### config.mk
export PLATFORM = ihp-sg13g2
export DESIGN_NAME = concurrent_fifo_async_top
export DESIGN_NICKNAME = d
export VERILOG_FILES = /design/src/rtl/concurrent_fifo_pkg.sv /design/src/rtl/concurrent_fifo_mem.sv /design/src/rtl/concurrent_fifo_async_top.sv
export SDC_FILE = /design/constraint.sdc
export NUM_CORES = 1
export LEC_CHECK = 0
export BUFFER_PORTS_ARGS = -buffer_cell sg13g2_buf_2
export CAP_MARGIN = 0
export CORE_MARGIN = 24
export CORE_UTILIZATION = 45
export DETAILED_ROUTE_END_ITERATION = 10
export GPL_ROUTABILITY_DRIVEN = 0
export PLACE_DENSITY = 0.75
export SYNTH_ARGS = -nofsm -noshare
export SYNTH_HDL_FRONTEND = slang
export SYNTH_HIERARCHICAL = 1
export SYNTH_SLANG_ARGS = --single-unit
export TNS_END_PERCENT = 30
### constraint.sdc
create_clock -name clk -period 4.85 [get_ports clk]
set_clock_uncertainty 0.1 [all_clocks]
set_input_delay 0.97 -clock clk [delete_from_list [all_inputs] [get_ports clk]]
set_output_delay 0.97 -clock clk [all_outputs]
set_load 0.02 [all_outputs]
### src/rtl/concurrent_fifo_pkg.sv
// Shared defaults for the single-clock FIFO and its storage array.
package concurrent_fifo_pkg;

    localparam int DATA_WIDTH_DEF = 8;
    localparam int DEPTH_DEF      = 16;
    localparam int ADDR_WIDTH_DEF = 4;
    localparam int PTR_WIDTH_DEF  = ADDR_WIDTH_DEF + 1;

endpackage

### src/rtl/concurrent_fifo_mem.sv
// DEPTH x DATA_WIDTH register array: synchronous write, registered read with enable.
module concurrent_fifo_mem
    import concurrent_fifo_pkg::*;
#(
    parameter int DATA_WIDTH = DATA_WIDTH_DEF,
    parameter int DEPTH      = DEPTH_DEF,
    parameter int ADDR_WIDTH = ADDR_WIDTH_DEF
) (
    input  logic                  clk,
    input  logic                  reset,
    input  logic                  wr_en,
    input  logic [ADDR_WIDTH-1:0] wr_addr,
    input  logic [DATA_WIDTH-1:0] wr_data,
    input  logic                  rd_en,
    input  logic [ADDR_WIDTH-1:0] rd_addr,
    output logic [DATA_WIDTH-1:0] rd_data
);

    logic [DATA_WIDTH-1:0] mem_q [DEPTH];
    logic [DATA_WIDTH-1:0] rd_data_d;
    logic [DATA_WIDTH-1:0] rd_data_q;

    always_comb begin
        rd_data_d = rd_data_q;
        if (rd_en) begin
            rd_data_d = mem_q[rd_addr];
        end
    end

    // Storage is deliberately left out of reset; only the output register clears.
    always_ff @(posedge clk) begin
        if (wr_en) begin
            mem_q[wr_addr] <= wr_data;
        end
    end

    always_ff @(posedge clk) begin
        if (reset) begin
            rd_data_q <= '0;
        end else begin
            rd_data_q <= rd_data_d;
        end
    end

    assign rd_data = rd_data_q;

endmodule

### src/rtl/concurrent_fifo_async_top.sv
// Single-clock FIFO with full/empty back-pressure; the name is kept for existing instantiations.
module concurrent_fifo_async_top
    import concurrent_fifo_pkg::*;
#(
    parameter int DATA_WIDTH = DATA_WIDTH_DEF,
    parameter int DEPTH      = DEPTH_DEF,
    parameter int ADDR_WIDTH = ADDR_WIDTH_DEF
) (
    input  logic                  clk,
    input  logic                  reset,
    input  logic                  write_en,
    input  logic                  read_en,
    input  logic [DATA_WIDTH-1:0] write_data,
    output logic [DATA_WIDTH-1:0] read_data,
    output logic                  full,
    output logic                  empty
);

    localparam int PTR_W = ADDR_WIDTH + 1;

    if (DEPTH != (1 << ADDR_WIDTH)) begin : g_bad_depth
        $error("concurrent_fifo_async_top: DEPTH must equal 2**ADDR_WIDTH");
    end

    logic [PTR_W-1:0] wr_ptr_d, wr_ptr_q;
    logic [PTR_W-1:0] rd_ptr_d, rd_ptr_q;
    logic             wr_accept;
    logic             rd_accept;

    // MSB is the wrap flag: equal low bits with differing MSBs means a full lap ahead.
    assign empty = (wr_ptr_q == rd_ptr_q);
    assign full  = (wr_ptr_q[ADDR_WIDTH-1:0] == rd_ptr_q[ADDR_WIDTH-1:0]) &&
                   (wr_ptr_q[ADDR_WIDTH] != rd_ptr_q[ADDR_WIDTH]);

    assign wr_accept = write_en && !full;
    assign rd_accept = read_en && !empty;

    always_comb begin
        wr_ptr_d = wr_ptr_q + PTR_W'(wr_accept);
        rd_ptr_d = rd_ptr_q + PTR_W'(rd_accept);
    end

    always_ff @(posedge clk) begin
        if (reset) begin
            wr_ptr_q <= '0;
            rd_ptr_q <= '0;
        end else begin
            wr_ptr_q <= wr_ptr_d;
            rd_ptr_q <= rd_ptr_d;
        end
    end

    concurrent_fifo_mem #(
        .DATA_WIDTH (DATA_WIDTH),
        .DEPTH      (DEPTH),
        .ADDR_WIDTH (ADDR_WIDTH)
    ) u_mem (
        .clk     (clk),
        .reset   (reset),
        .wr_en   (wr_accept),
        .wr_addr (wr_ptr_q[ADDR_WIDTH-1:0]),
        .wr_data (write_data),
        .rd_en   (rd_accept),
        .rd_addr (rd_ptr_q[ADDR_WIDTH-1:0]),
        .rd_data (read_data)
    );

endmodule

# Yosys cells after proc, flatten, opt, wreduce, memory -nomap -nowiden
# Memory sizes are Yosys's and may differ from the RTL's. A register that Yosys moved wholly into a read port is not among the register bits.
# Cells that the tools add are included.
[totals] mem_bits_rw=128 n_memories=1 register_bits=10 rom_bits=0 latchBits=0
[classes] magnitude_cmp=0 shifts=0 eq_ne=3 muxes=2 n_reduce_logical=5 n_addsub=2 div=0 multipliers=0 n_bitwise=0
[memory_table] name="u_mem.mem_q" depth=16 width=8 rd=1 rd_ports_with_merged_regs=1 wr=1 line="concurrent_fifo_mem.sv:19" rtl="logic [DATA_WIDTH-1:0] mem_q [DEPTH];"
[op_table] cell="$add 5x1->5" n=2
[op_table] cell="$eq 5x5->1" n=1
[op_table] cell="$eq 4x4->1" n=1
[op_table] cell="$logic_and 1x1->1" n=3
[op_table] cell="$logic_not 1->1" n=2
[op_table] cell="$mux 1" n=2
[op_table] cell="$ne 1x1->1" n=1

# Longest topological paths before layout
# Gate-level depths: netlist of run 1.
[logic_depth] word_depth=6 mapped_depth=10 ltp_nobuf=7

# Cells and area by module
# The synthesis of run 1 kept the hierarchy.
[by_module_without_submodules] module="concurrent_fifo_mem" seq_area_each_um2=6662.5 cells_per_inst=451 area_per_inst_um2=11944.1 instances=1
[by_module_without_submodules] module="concurrent_fifo_async_top" seq_area_each_um2=489.9 cells_per_inst=82 area_per_inst_um2=1217.5 instances=1

# Worst setup path before layout of run 1
# OpenSTA, ideal clock, no wires.
[synth_timing] path_kind="input port to flip-flop" start="input write_en" end="memory u_mem/mem_q[0][0] (netlist name)" t_arrival_ns=1.757 slack_ns=2.871 path_stages=7 path_buffers=1 path_cell_list="inv_1 a21oi_1 nor2b_2 nand2b_2 nor3_2 buf_8 mux2_1"
[synth_between] elab_chain_cells=3
[synth_lines] item="from (decl)" line="concurrent_fifo_async_top.sv:11" rtl="input logic write_en,"
[synth_lines] item="$logic_and 1x1->1" line="concurrent_fifo_async_top.sv:35" rtl="assign wr_accept = write_en && !full;"
[synth_lines] item="via wr_accept" line="concurrent_fifo_async_top.sv:27" rtl="logic wr_accept;"
[synth_lines] item="$mux 1" line="concurrent_fifo_mem.sv:32" rtl="if (wr_en) begin"
[synth_lines] item="$mux 1 (implied by the code)" line="concurrent_fifo_mem.sv:33" rtl="mem_q[wr_addr] <= wr_data;"
[synth_lines] item="to (decl)" line="concurrent_fifo_mem.sv:19"
# The timed path passes the listed nets, and every way through them passes these cells.

# Final worst setup path of run 1
[layout_timing] start="register rd_ptr_q[2]" end="output empty"
[layout_between] elab_chain_cells=1
[layout_lines] item="from (decl)" line="concurrent_fifo_async_top.sv:26" rtl="logic [PTR_W-1:0] rd_ptr_d, rd_ptr_q;"
[layout_lines] item="from (signal assigned)" line="concurrent_fifo_async_top.sv:49" rtl="rd_ptr_q <= rd_ptr_d;"
[layout_lines] item="$eq 5x5->1" line="concurrent_fifo_async_top.sv:31" rtl="assign empty = (wr_ptr_q == rd_ptr_q);"
[layout_lines] item="to (decl)" line="concurrent_fifo_async_top.sv:16" rtl="output logic empty"
# No other way between the ends.

==> results of run 1 <==
-- logic make-up (layout without fill, tap and decap cells) --
| family | after synthesis | after routing | synth area share |
|---|---|---|---|
| other cells | 2 | 146 | 0.001103 |
| simple gates | 126 | 126 | 0.08809 |
| buf+inv | 57 | 129 | 0.06217 |
| mux | 179 | 179 | 0.2862 |
| flops | 146 | 146 | 0.5434 |
| compound gates | 17 | 17 | 0.01240 |
| xor+xnor | 6 | 6 | 0.006617 |
-- sequential cells by signal (all words and copies together), names as in the netlist --
signal	flops
rd_ptr_q	5
u_mem/rd_data	8
wr_ptr_q	5
u_mem/mem_q	128
-- power groups by stage --
stage                     combinational [uW]  sequential [uW]  clock [uW]
final                                    336             1920        1420
after global routing                     368             1940        1490
after CTS                                337             1930        1440
after detailed placement                 333             1940           0
after global placement                   326             1930           0
after floorplan                          270             1920           0
-- stage by stage --
step / util / power (uW) / std cells
2_1_floorplan: - / 2189 / 677
3_3_place_gp: 0.4890 / 2257 / 686
3_5_place_dp: 0.4890 / 2272 / 686
4_1_cts: 0.5446 / 3698 / 749
5_1_grt: 0.5446 / 3799 / 749
6_report: 0.5446 / 3683 / 749
-- routing by layer --
layer,GRT usage,vias to the layer above,wire (um)
Metal5,0,-,32
Metal4,0.001098,2,226
Metal3,0.1028,42,9779
Metal1,-,2329,-
Metal2,0.1659,2108,12800
-- layout make-up --
cell class | count | area, sq um | share of cell area
clock buffer | 49 | 1504 | 0.09719
clock inverter | 14 | 76.20 | 0.004924
inverter | 5 | 27.22 | 0.001759
multi-input combinational | 328 | 5176 | 0.3345
sequential | 146 | 7152 | 0.4621
tie | 146 | 1060 | 0.06846
timing repair buffer | 61 | 480.8 | 0.03107
-- worst max path at each step --
stage                                start                            to  slack [ns]  depth (start not counted)
floorplan                         write_en   u_mem/mem_q[0][0]$_DFFE_PP_        2.87                          7
global placement                  write_en  u_mem/mem_q[10][4]$_DFFE_PP_        2.27                          7
detailed placement                write_en  u_mem/mem_q[10][4]$_DFFE_PP_        2.23                          7
CTS                 rd_ptr_q[2]$_SDFF_PP0_                         empty        2.25                          4
global route        rd_ptr_q[2]$_SDFF_PP0_                          full        2.15                          4
finish              rd_ptr_q[2]$_SDFF_PP0_                         empty        2.27                          4
-- cell usage in the layout, fill, tap and decap left out, types with 13 or more instances in the layout --
master / instances
mux2_1: 153
dfrbpq_1: 146
tiehi: 146
buf_1: 40
buf_8: 33
nor2_1: 26
mux4_1: 26
nand3_1: 23
buf_2: 21
inv_1: 19
nand2_1: 19
buf_16: 16
nand2b_1: 13
==> results.cfg, run 1 <==
[floorplan]
starting_density_of_the_core = 0.4631
number_of_rows_created_at_floorplan = 44
area_enclosed_by_the_die_boundary_sq_um = 47970
die-width_um = 219.0
chipHeight_um = 219.0
taps = 0
ios = 22
floorplan.core_area_sq_um = 28420

[power_and_ir_drop]
internal_power_uw = 3033
peakVddDrop_uv = 2605
switchingPower_uw = 649.4
leakagePower_uw = 0.9170
share_comb_of_total_power = 0.091
powerDensity_nw_per_um2 = 238.0
sw_frac_of_total = 0.1763
power_frac_clock = 0.387
sequential_share_of_power = 0.522

[global_routing]
number_of_antenna_violations_at_the_first_check_in_global_routing = 0
grt_usage = 0.06573
grt_start_max_net_pins = 17
grt_first_pass_wirelength_um = 35500
first_global_vias = 4974
grt-ovfl-total = 0

[hold_path]
worstHoldPathCells = 1
hold_start = u_mem/mem_q[2][1]$_DFFE_PP_
holdCritPathClass = reg -> reg
worst_hold_path.endpoint = u_mem/mem_q[2][1]$_DFFE_PP_

[detailed_routing]
drc = 0
post_drt_wl_per_cell_um = 30.50
drt-pass1-iter-count = 4
dr_total_vias = 4481
wl_um = 22840
detailedRoute.firstIterationViolations = 234
antenna_left = 0
detail_route.vias_per_cell = 5.983

[layout]
synthToLayoutAreaGrowth_pct = 17.59
antenna_cells = 0
finalInstanceArea_sq_um = 15480
nFillCells = 1442
drive_gt1_frac = 0.1095
final_net_count = 749

[yosys]
synthDominantAreaCellType = dfrbpq_1
yosysSeqAreaShare = 0.5434
synth-main-ff-cell = dfrbpq_1
ys_top_cells_by_count = mux2_1 (153), dfrbpq_1 (146), mux4_1 (26), nor2_1 (26), nand3_1 (23)
postSynthCellCount = 533
mappedNetlistArea_sq_um = 13160
synth.top_cell.area_share = 0.5434
yosys.cell_count.top_type = mux2_1
post_synth.cell_area_avg_sq_um = 24.69
ys_warn_count = 4
yosys.cell_types.count = 32
synth_top_area_cells = dfrbpq_1 (54%), mux2_1 (21%), mux4_1 (7.5%)
synth.ff_latch_count = 146

[worst_setup_path]
startpoint_type_of_the_worst_setup_path = flop
worst_r2r_startpoint = rd_ptr_q[2]$_SDFF_PP0_
worst_path_max_delay_cell = dfrbpq_1
worst_r2r_path_depth = 7
worst-r2r-setup-slack_ns = 2.56
critPathCaptureType = output port
slowest_delay_ns = 0.37
critical_path.n_buffers_inverters = 1
arrival_time_reported_for_the_critical_path_endpoint_ns = 1.51
cp_data_required_time_ns = 3.78
critPathMaxFanout = 8
cp_cell_sequence = xnor2_1 -> nand4_1 -> nor2_1 -> buf_2
critPathKind = reg -> out
timing.critical_path.max_delay_family = simple AND/OR/NAND/NOR gates
regToRegEndpoint = u_mem/mem_q[10][2]$_DFFE_PP_

[clock_tree]
cts.sinks = 146
root_cell_of_the_clock_tree = buf_8
cts-buffers-inserted = 49
htree_num_levels = 5
clock_tree.buffer_depth = 3
cts.clk_slew.worst_paths_ns = 0.03
clock_tree_from_tritoncts = done
cts_setup_buffers = 0
cts-resized-gates = 0
clkLatencyLatePin_ns = 0.37
cts_hold_repair.buffers = 0

[sta]
setup_slack_ns = 2.266
fanout_violations = 1
finalCritPeriodShare = 0.5328
number_of_hold_slack_violations_in_the_final_timing_report = 0
final_period_minus_worst_setup_slack_ns = 2.584
final-max-slew-violation-count = 0
fin_worst_hold_slack_ns = 0.2151
rsz0062_at_grt = no
setup_total_negative_slack_ns = 0
maxSlewHeadroom = 0.7268
transition_at_the_pin_with_the_smallest_max_transition_slack_ns = 0.6850
fmax_ghz = 0.3870
setup_violation_total_in_the_final_timing_report = 0

[placement]
input_output_buffers = 21
place_area_sq_um = 13900
place_worst_setup_slack_ns = 2.226
hpwl_reported_at_the_end_of_detailed_placement_um = 16270

[run_status]
outcome = finished, violations left
failing_checks = fanout limit

[job]
maxCapViolCount = 0
Note: power is estimated with default switching activity, not from simulation.
==> inputs of run 2 (changes only) <==
Clock period 4.85 ns to 2.68 ns, I/O delays scaled along.
==> run 2 against run 1 <==
  * The flow still finishes with violations (fanout limit)
  * Critical path depth grew 2
  * Non-clock buffer count increased by 9
  * Final cell count rose by 1.2%
  * Die area did not move
  * Global-route usage is essentially flat
  * Via count is 0.96% higher
  * Hold slack lost 0.00064 ns
  * Clock-buffer cell count stayed put
  * Total power is 81% higher
  * Largest cell class unchanged
==> results.cfg, run 2 (same netlist as run 1, synthesis figures left out) <==
[sta]
fmax_ghz = 0.4598
finalCritPeriodShare = 0.8115
number_of_hold_slack_violations_in_the_final_timing_report = 0
maxSlewHeadroom = 0.7498
setup_violation_total_in_the_final_timing_report = 0
fanout_violations = 1
setup_slack_ns = 0.5053
setup_total_negative_slack_ns = 0
rsz0062_at_grt = no
final-max-slew-violation-count = 0
final_period_minus_worst_setup_slack_ns = 2.175
transition_at_the_pin_with_the_smallest_max_transition_slack_ns = 0.6273

[layout]
nFillCells = 1449
antenna_cells = 0
largest_reg_flops = 128
layout_common_cells = mux2_1 (153), dfrbpq_1 (146), tiehi (146)
layout.cells.most_common = mux2_1
utilization_after_layout = 0.5469
drive_gt1_frac = 0.1095
regMostFlops = u_mem/mem_q
synthToLayoutAreaGrowth_pct = 18.10
final_net_count = 758

[floorplan]
floorplan.core_area_sq_um = 28420
ios = 22
number_of_rows_created_at_floorplan = 44
chipHeight_um = 219.0
starting_density_of_the_core = 0.4631
die-width_um = 219.0
area_enclosed_by_the_die_boundary_sq_um = 47970
taps = 0

[detailed_routing]
antenna_left = 0
wl_metal3_um = 9875
detail_route.vias_per_cell = 5.968
dr_wl_metal4_um = 640
wl_metal2_um = 12410
wl_um = 22930
post_drt_wl_per_cell_um = 30.25
detailedRoute.firstIterationViolations = 194
dr_total_vias = 4524
drc = 0
drt-pass1-iter-count = 4

[job]
maxCapViolCount = 0

[global_routing]
grt_start_max_net_pins = 17
first_global_vias = 4825
grt_first_pass_wirelength_um = 35550
grt_usage = 0.06561
grt-ovfl-total = 0
number_of_antenna_violations_at_the_first_check_in_global_routing = 0

[power_and_ir_drop]
power_frac_clock = 0.385
internal_power_uw = 5489
sequential_share_of_power = 0.524
peakVddDrop_uv = 3755
switchingPower_uw = 1169
powerDensity_nw_per_um2 = 428.4
sw_frac_of_total = 0.1755
leakagePower_uw = 0.9114
share_comb_of_total_power = 0.091

[worst_setup_path]
critPathCaptureType = flop
startpoint_type_of_the_worst_setup_path = flop
critPathKind = reg -> reg
worst-r2r-setup-slack_ns = 0.51
cp_data_required_time_ns = 2.83
critPathMaxFanout = 8
arrival_time_reported_for_the_critical_path_endpoint_ns = 2.32

[placement]
hpwl_reported_at_the_end_of_detailed_placement_um = 16560
input_output_buffers = 21
place_worst_setup_slack_ns = 0.5275

[hold_path]
holdCritPathClass = reg -> reg

[clock_tree]
clock_tree_from_tritoncts = done
clock_tree.buffer_depth = 3
cts-resized-gates = 0
cts_setup_buffers = 0
clkLatencyLatePin_ns = 0.37
cts.sinks = 146
htree_num_levels = 5
cts-buffers-inserted = 49
cts_hold_repair.buffers = 0
root_cell_of_the_clock_tree = buf_8
cts.clk_slew.worst_paths_ns = 0.03

[run_status]
outcome = finished, violations left
failing_checks = fanout limit
run 2: layout make-up:
cell class | instances | area [sq um] | share of cell area
tie cells | 146 | 1060 | 0.06817
clock inverters | 14 | 76.20 | 0.004903
inverters | 5 | 27.22 | 0.001751
clock buffers | 49 | 1504 | 0.09677
flip-flops and latches | 146 | 7152 | 0.4601
repair buffers | 70 | 547.9 | 0.03525
multi-input cells | 328 | 5176 | 0.3330
run 2: power groups by stage:
stage                     combinational (uW)  clock (uW)  sequential, uW
final                                    608        2560            3490
after global routing                     663        2690            3510
after CTS                                612        2590            3490
after detailed placement                 602           0            3510
after global placement                   588           0            3500
after floorplan                          488           0            3470
run 2: per-layer routing:
layer	part of all wire	GRT usage
Metal5	0	0
Metal4	0.028	0
Metal3	0.43	0.1018
Metal2	0.54	0.1677
run 2: stage by stage:
| step | std cells | cell area (sq um) | total power [uW] | hold WS, ns |
|---|---|---|---|---|
| 2_1_floorplan | 677 | 14210 | 3961 | 0.1985 |
| 3_3_place_gp | 695 | 13960 | 4086 | 0.2079 |
| 3_5_place_dp | 695 | 13960 | 4112 | 0.2094 |
| 4_1_cts | 758 | 15540 | 6686 | 0.2179 |
| 5_1_grt | 758 | 15540 | 6864 | 0.2240 |
| 6_report | 758 | 15540 | 6658 | 0.2144 |
run 2: worst max-delay path: stages (launching register included):
cell and delay [ns]:
dfrbpq_1 0.31, xnor2_1 0.14, and4_1 0.19, a21oi_1 0.23, nand3b_1 0.26, nor2_1 0.55, mux2_1 0.28
run 2: final timing paths:
path,startpoint,end,depth (start not counted)
max,rd_ptr_q[1]$_SDFF_PP0_,u_mem/mem_q[13][0]$_DFFE_PP_,6
max reg2reg,rd_ptr_q[1]$_SDFF_PP0_,u_mem/mem_q[13][0]$_DFFE_PP_,6
min,u_mem/mem_q[1][4]$_DFFE_PP_,u_mem/mem_q[1][4]$_DFFE_PP_,1
min reg2reg,u_mem/mem_q[1][4]$_DFFE_PP_,u_mem/mem_q[1][4]$_DFFE_PP_,1
==> inputs of run 3 (changes only) <==
Settings changed: ABC_AREA set to 1, PLACE_DENSITY 0.75 to 0.77.
Clock period 2.68 ns to 2 ns, I/O delays scaled along.
==> run 3 against run 2 <==
  * The run still ends with fanout limit unresolved
  * Critical path depth up 5
  * Cell area up 3.9%
  * Sequential share of layout area down 1.7 points
  * Clock-buffer cell count unchanged
  * Synthesized cell count up 62%
  * Total power up 27%
==> results.cfg, run 3 <==
[worst_setup_path]
crit_start = wr_ptr_q[3]$_SDFF_PP0_
setup.worst_path.end = u_mem/mem_q[13][7]$_DFFE_PP_
critical_path.n_buffers_inverters = 2
cp_cell_sequence = xnor2_1 -> nand2_1 -> nor2_2 -> nand2_2 -> nand2_1 -> inv_1 -> nand3_1 -> nor2_2 -> buf_1 -> nor2_1 -> a21oi_1
timing.critical_path.max_delay_family = simple AND/OR/NAND/NOR gates
slowest_delay_ns = 0.30
worst-path-stages = 11
arrival_time_reported_for_the_critical_path_endpoint_ns = 1.97
worst_r2r_path_depth = 11
regToRegEndpoint = u_mem/mem_q[13][7]$_DFFE_PP_
critPathCaptureType = flop
worst_path_max_delay_cell = nand3_1
critPathKind = reg -> reg
worst-r2r-setup-slack_ns = 0.17
critPathMaxFanout = 8
cp_data_required_time_ns = 2.14
worst_r2r_startpoint = wr_ptr_q[3]$_SDFF_PP0_
startpoint_type_of_the_worst_setup_path = flop

[detailed_routing]
post_drt_wl_per_cell_um = 22.48
antenna_left = 0
detail_route.vias_per_cell = 5.522
dr_wl_metal4_um = 850
wl_metal2_um = 13040
wl_um = 25220
wl_metal3_um = 11330
drc = 0
drt-pass1-iter-count = 5
dr_total_vias = 6196
detailedRoute.firstIterationViolations = 296

[sta]
fanout_violations = 1
transition_at_the_pin_with_the_smallest_max_transition_slack_ns = 0.3048
fin_worst_hold_slack_ns = 0.1062
fmax_ghz = 0.5458
maxSlewHeadroom = 0.8785
setup_violation_total_in_the_final_timing_report = 0
setup_total_negative_slack_ns = 0
rsz0062_at_grt = no
final-max-slew-violation-count = 0
number_of_hold_slack_violations_in_the_final_timing_report = 0
final_period_minus_worst_setup_slack_ns = 1.832
finalCritPeriodShare = 0.9161

[clock_tree]
clock_tree_from_tritoncts = done
cts.sinks = 146
cts-buffers-inserted = 49
clock_tree.buffer_depth = 3
cts.clk_slew.worst_paths_ns = 0.03
clkLatencyLatePin_ns = 0.37
root_cell_of_the_clock_tree = buf_8
cts_hold_repair.buffers = 0
cts_setup_buffers = 0
htree_num_levels = 5

[global_routing]
first_global_vias = 6387
grt_usage = 0.07159
number_of_antenna_violations_at_the_first_check_in_global_routing = 0
grt-ovfl-total = 0
grt_first_pass_wirelength_um = 40400
grt_start_max_net_pins = 17

[layout]
largest_reg_flops = 128
antenna_cells = 0
layout_common_cells = nand2_1 (247), dfrbpq_1 (146), tiehi (146)
utilization_after_layout = 0.5493
synthToLayoutAreaGrowth_pct = 20.11
final_net_count = 1122
finalInstanceArea_sq_um = 16140
layout.cells.most_common = nand2_1
regMostFlops = u_mem/mem_q
drive_gt1_frac = 0.1034

[power_and_ir_drop]
powerDensity_nw_per_um2 = 522.6
total_power_uw = 8437
share_comb_of_total_power = 0.079
switchingPower_uw = 1526
sw_frac_of_total = 0.1808
power_frac_clock = 0.407
sequential_share_of_power = 0.513
leakagePower_uw = 0.9080
internal_power_uw = 6910
peakVddDrop_uv = 4732

[job]
maxCapViolCount = 0

[floorplan]
taps = 0
ios = 22
die-width_um = 220.8
starting_density_of_the_core = 0.4573
area_enclosed_by_the_die_boundary_sq_um = 48760
chipHeight_um = 220.8
number_of_rows_created_at_floorplan = 45
floorplan.core_area_sq_um = 29390

[run_status]
outcome = finished, violations left
failing_checks = fanout limit

[yosys]
synth.top_cell.area_share = 0.5321
xor_xnor_fraction_of_synth_area = 0.005400
synth.ff_latch_count = 146
synth-main-ff-cell = dfrbpq_1
yosysSeqAreaShare = 0.5321
synth-simple-area-share = 0.2854
yosys-mux-area-fraction = 0
yosys.cell_types.count = 28
synthesized_area_fraction_occupied_by_ao_oa_aoi_and_oai_cells = 0.09881
ys_warn_count = 4
post_synth.cell_area_avg_sq_um = 15.57
synth_top_area_cells = dfrbpq_1 (53%), nand2_1 (13%), o21ai_1 (7.8%)
yosys.cell_count.top_type = nand2_1
ys_top_cells_by_count = nand2_1 (247), dfrbpq_1 (146), o21ai_1 (115), nand3_1 (85), inv_1 (40)
main_combinational_cell_family_by_area_after_synthesis = simple AND/OR/NAND/NOR gates
synthDominantAreaCellType = dfrbpq_1
postSynthCellCount = 863
mappedNetlistArea_sq_um = 13440

[placement]
input_output_buffers = 21
hpwl_reported_at_the_end_of_detailed_placement_um = 18540
place_area_sq_um = 14560

[hold_path]
holdCritPathClass = in -> reg
[run 3: power groups by stage]
stage	logic [uW]	clock network, uW	registers (uW)
after floorplan	482	0	4350
after detailed placement	655	0	4360
after global placement	642	0	4360
after CTS	662	3450	4330
after global routing	748	3610	4350
final	670	3430	4330
[run 3: what timing repair did]
action	4_1_cts	5_1_grt
endpoints found under the hold margin	0	0
resized for setup	0	1
endpoints found under the setup margin	0	1
[run 3: kinds of logic after synthesis]
logic type / Yosys count
flops: 146
xor+xnor: 5
buf+inv: 98
compound gates: 144
simple gates: 468
other cells: 2
[run 3: worst reg2reg max path, stage by stage (launching register included)]
cell	delay, ns
dfrbpq_1	0.28
xnor2_1	0.11
nand2_1	0.05
nor2_2	0.05
nand2_2	0.04
nand2_1	0.06
inv_1	0.11
nand3_1	0.30
nor2_2	0.23
buf_1	0.23
nor2_1	0.07
a21oi_1	0.07
[run 3: how the worst min path moves through the flow]
| stage | endpoint | depth (start not counted) | from |
|---|---|---|---|
| floorplan | u_mem/mem_q[1][6]$_DFFE_PP_ | 2 | u_mem/mem_q[1][6]$_DFFE_PP_ |
| global placement | u_mem/mem_q[0][3]$_DFFE_PP_ | 2 | u_mem/mem_q[0][3]$_DFFE_PP_ |
| detailed placement | u_mem/mem_q[1][7]$_DFFE_PP_ | 2 | u_mem/mem_q[1][7]$_DFFE_PP_ |
| CTS | u_mem/mem_q[5][3]$_DFFE_PP_ | 3 | write_data[3] |
| global route | u_mem/mem_q[5][2]$_DFFE_PP_ | 3 | write_data[2] |
| finish | u_mem/mem_q[5][1]$_DFFE_PP_ | 3 | write_data[1] |
[run 3: metal layers]
| metal | up-vias | global-route usage | part of all wire |
|---|---|---|---|
| Metal3 | 144 | 0.1170 | 0.45 |
| Metal2 | 2784 | 0.1730 | 0.52 |
| Metal1 | 3266 | - | - |
| Metal4 | 2 | 0.002185 | 0.034 |
| Metal5 | - | 0 | 0.00012 |
[run 3: layout make-up]
cell class,instances,area [sq um]
fill,1658,13250
sequential,146,7152
multi-input combinational,617,5240
clock buffer,49,1504
tie,146,1060
timing repair buffer,105,836.4
inverter,45,275.8
clock inverter,14,76.20
[run 3: stage by stage]
step / std cells / setup WS [ns]
2_1_floorplan: 1007 / 0.6376
3_3_place_gp: 1059 / 0.2651
5_1_grt: 1122 / 0.001574
4_1_cts: 1122 / 0.1823
3_5_place_dp: 1059 / 0.2177
6_report: 1122 / 0.1679
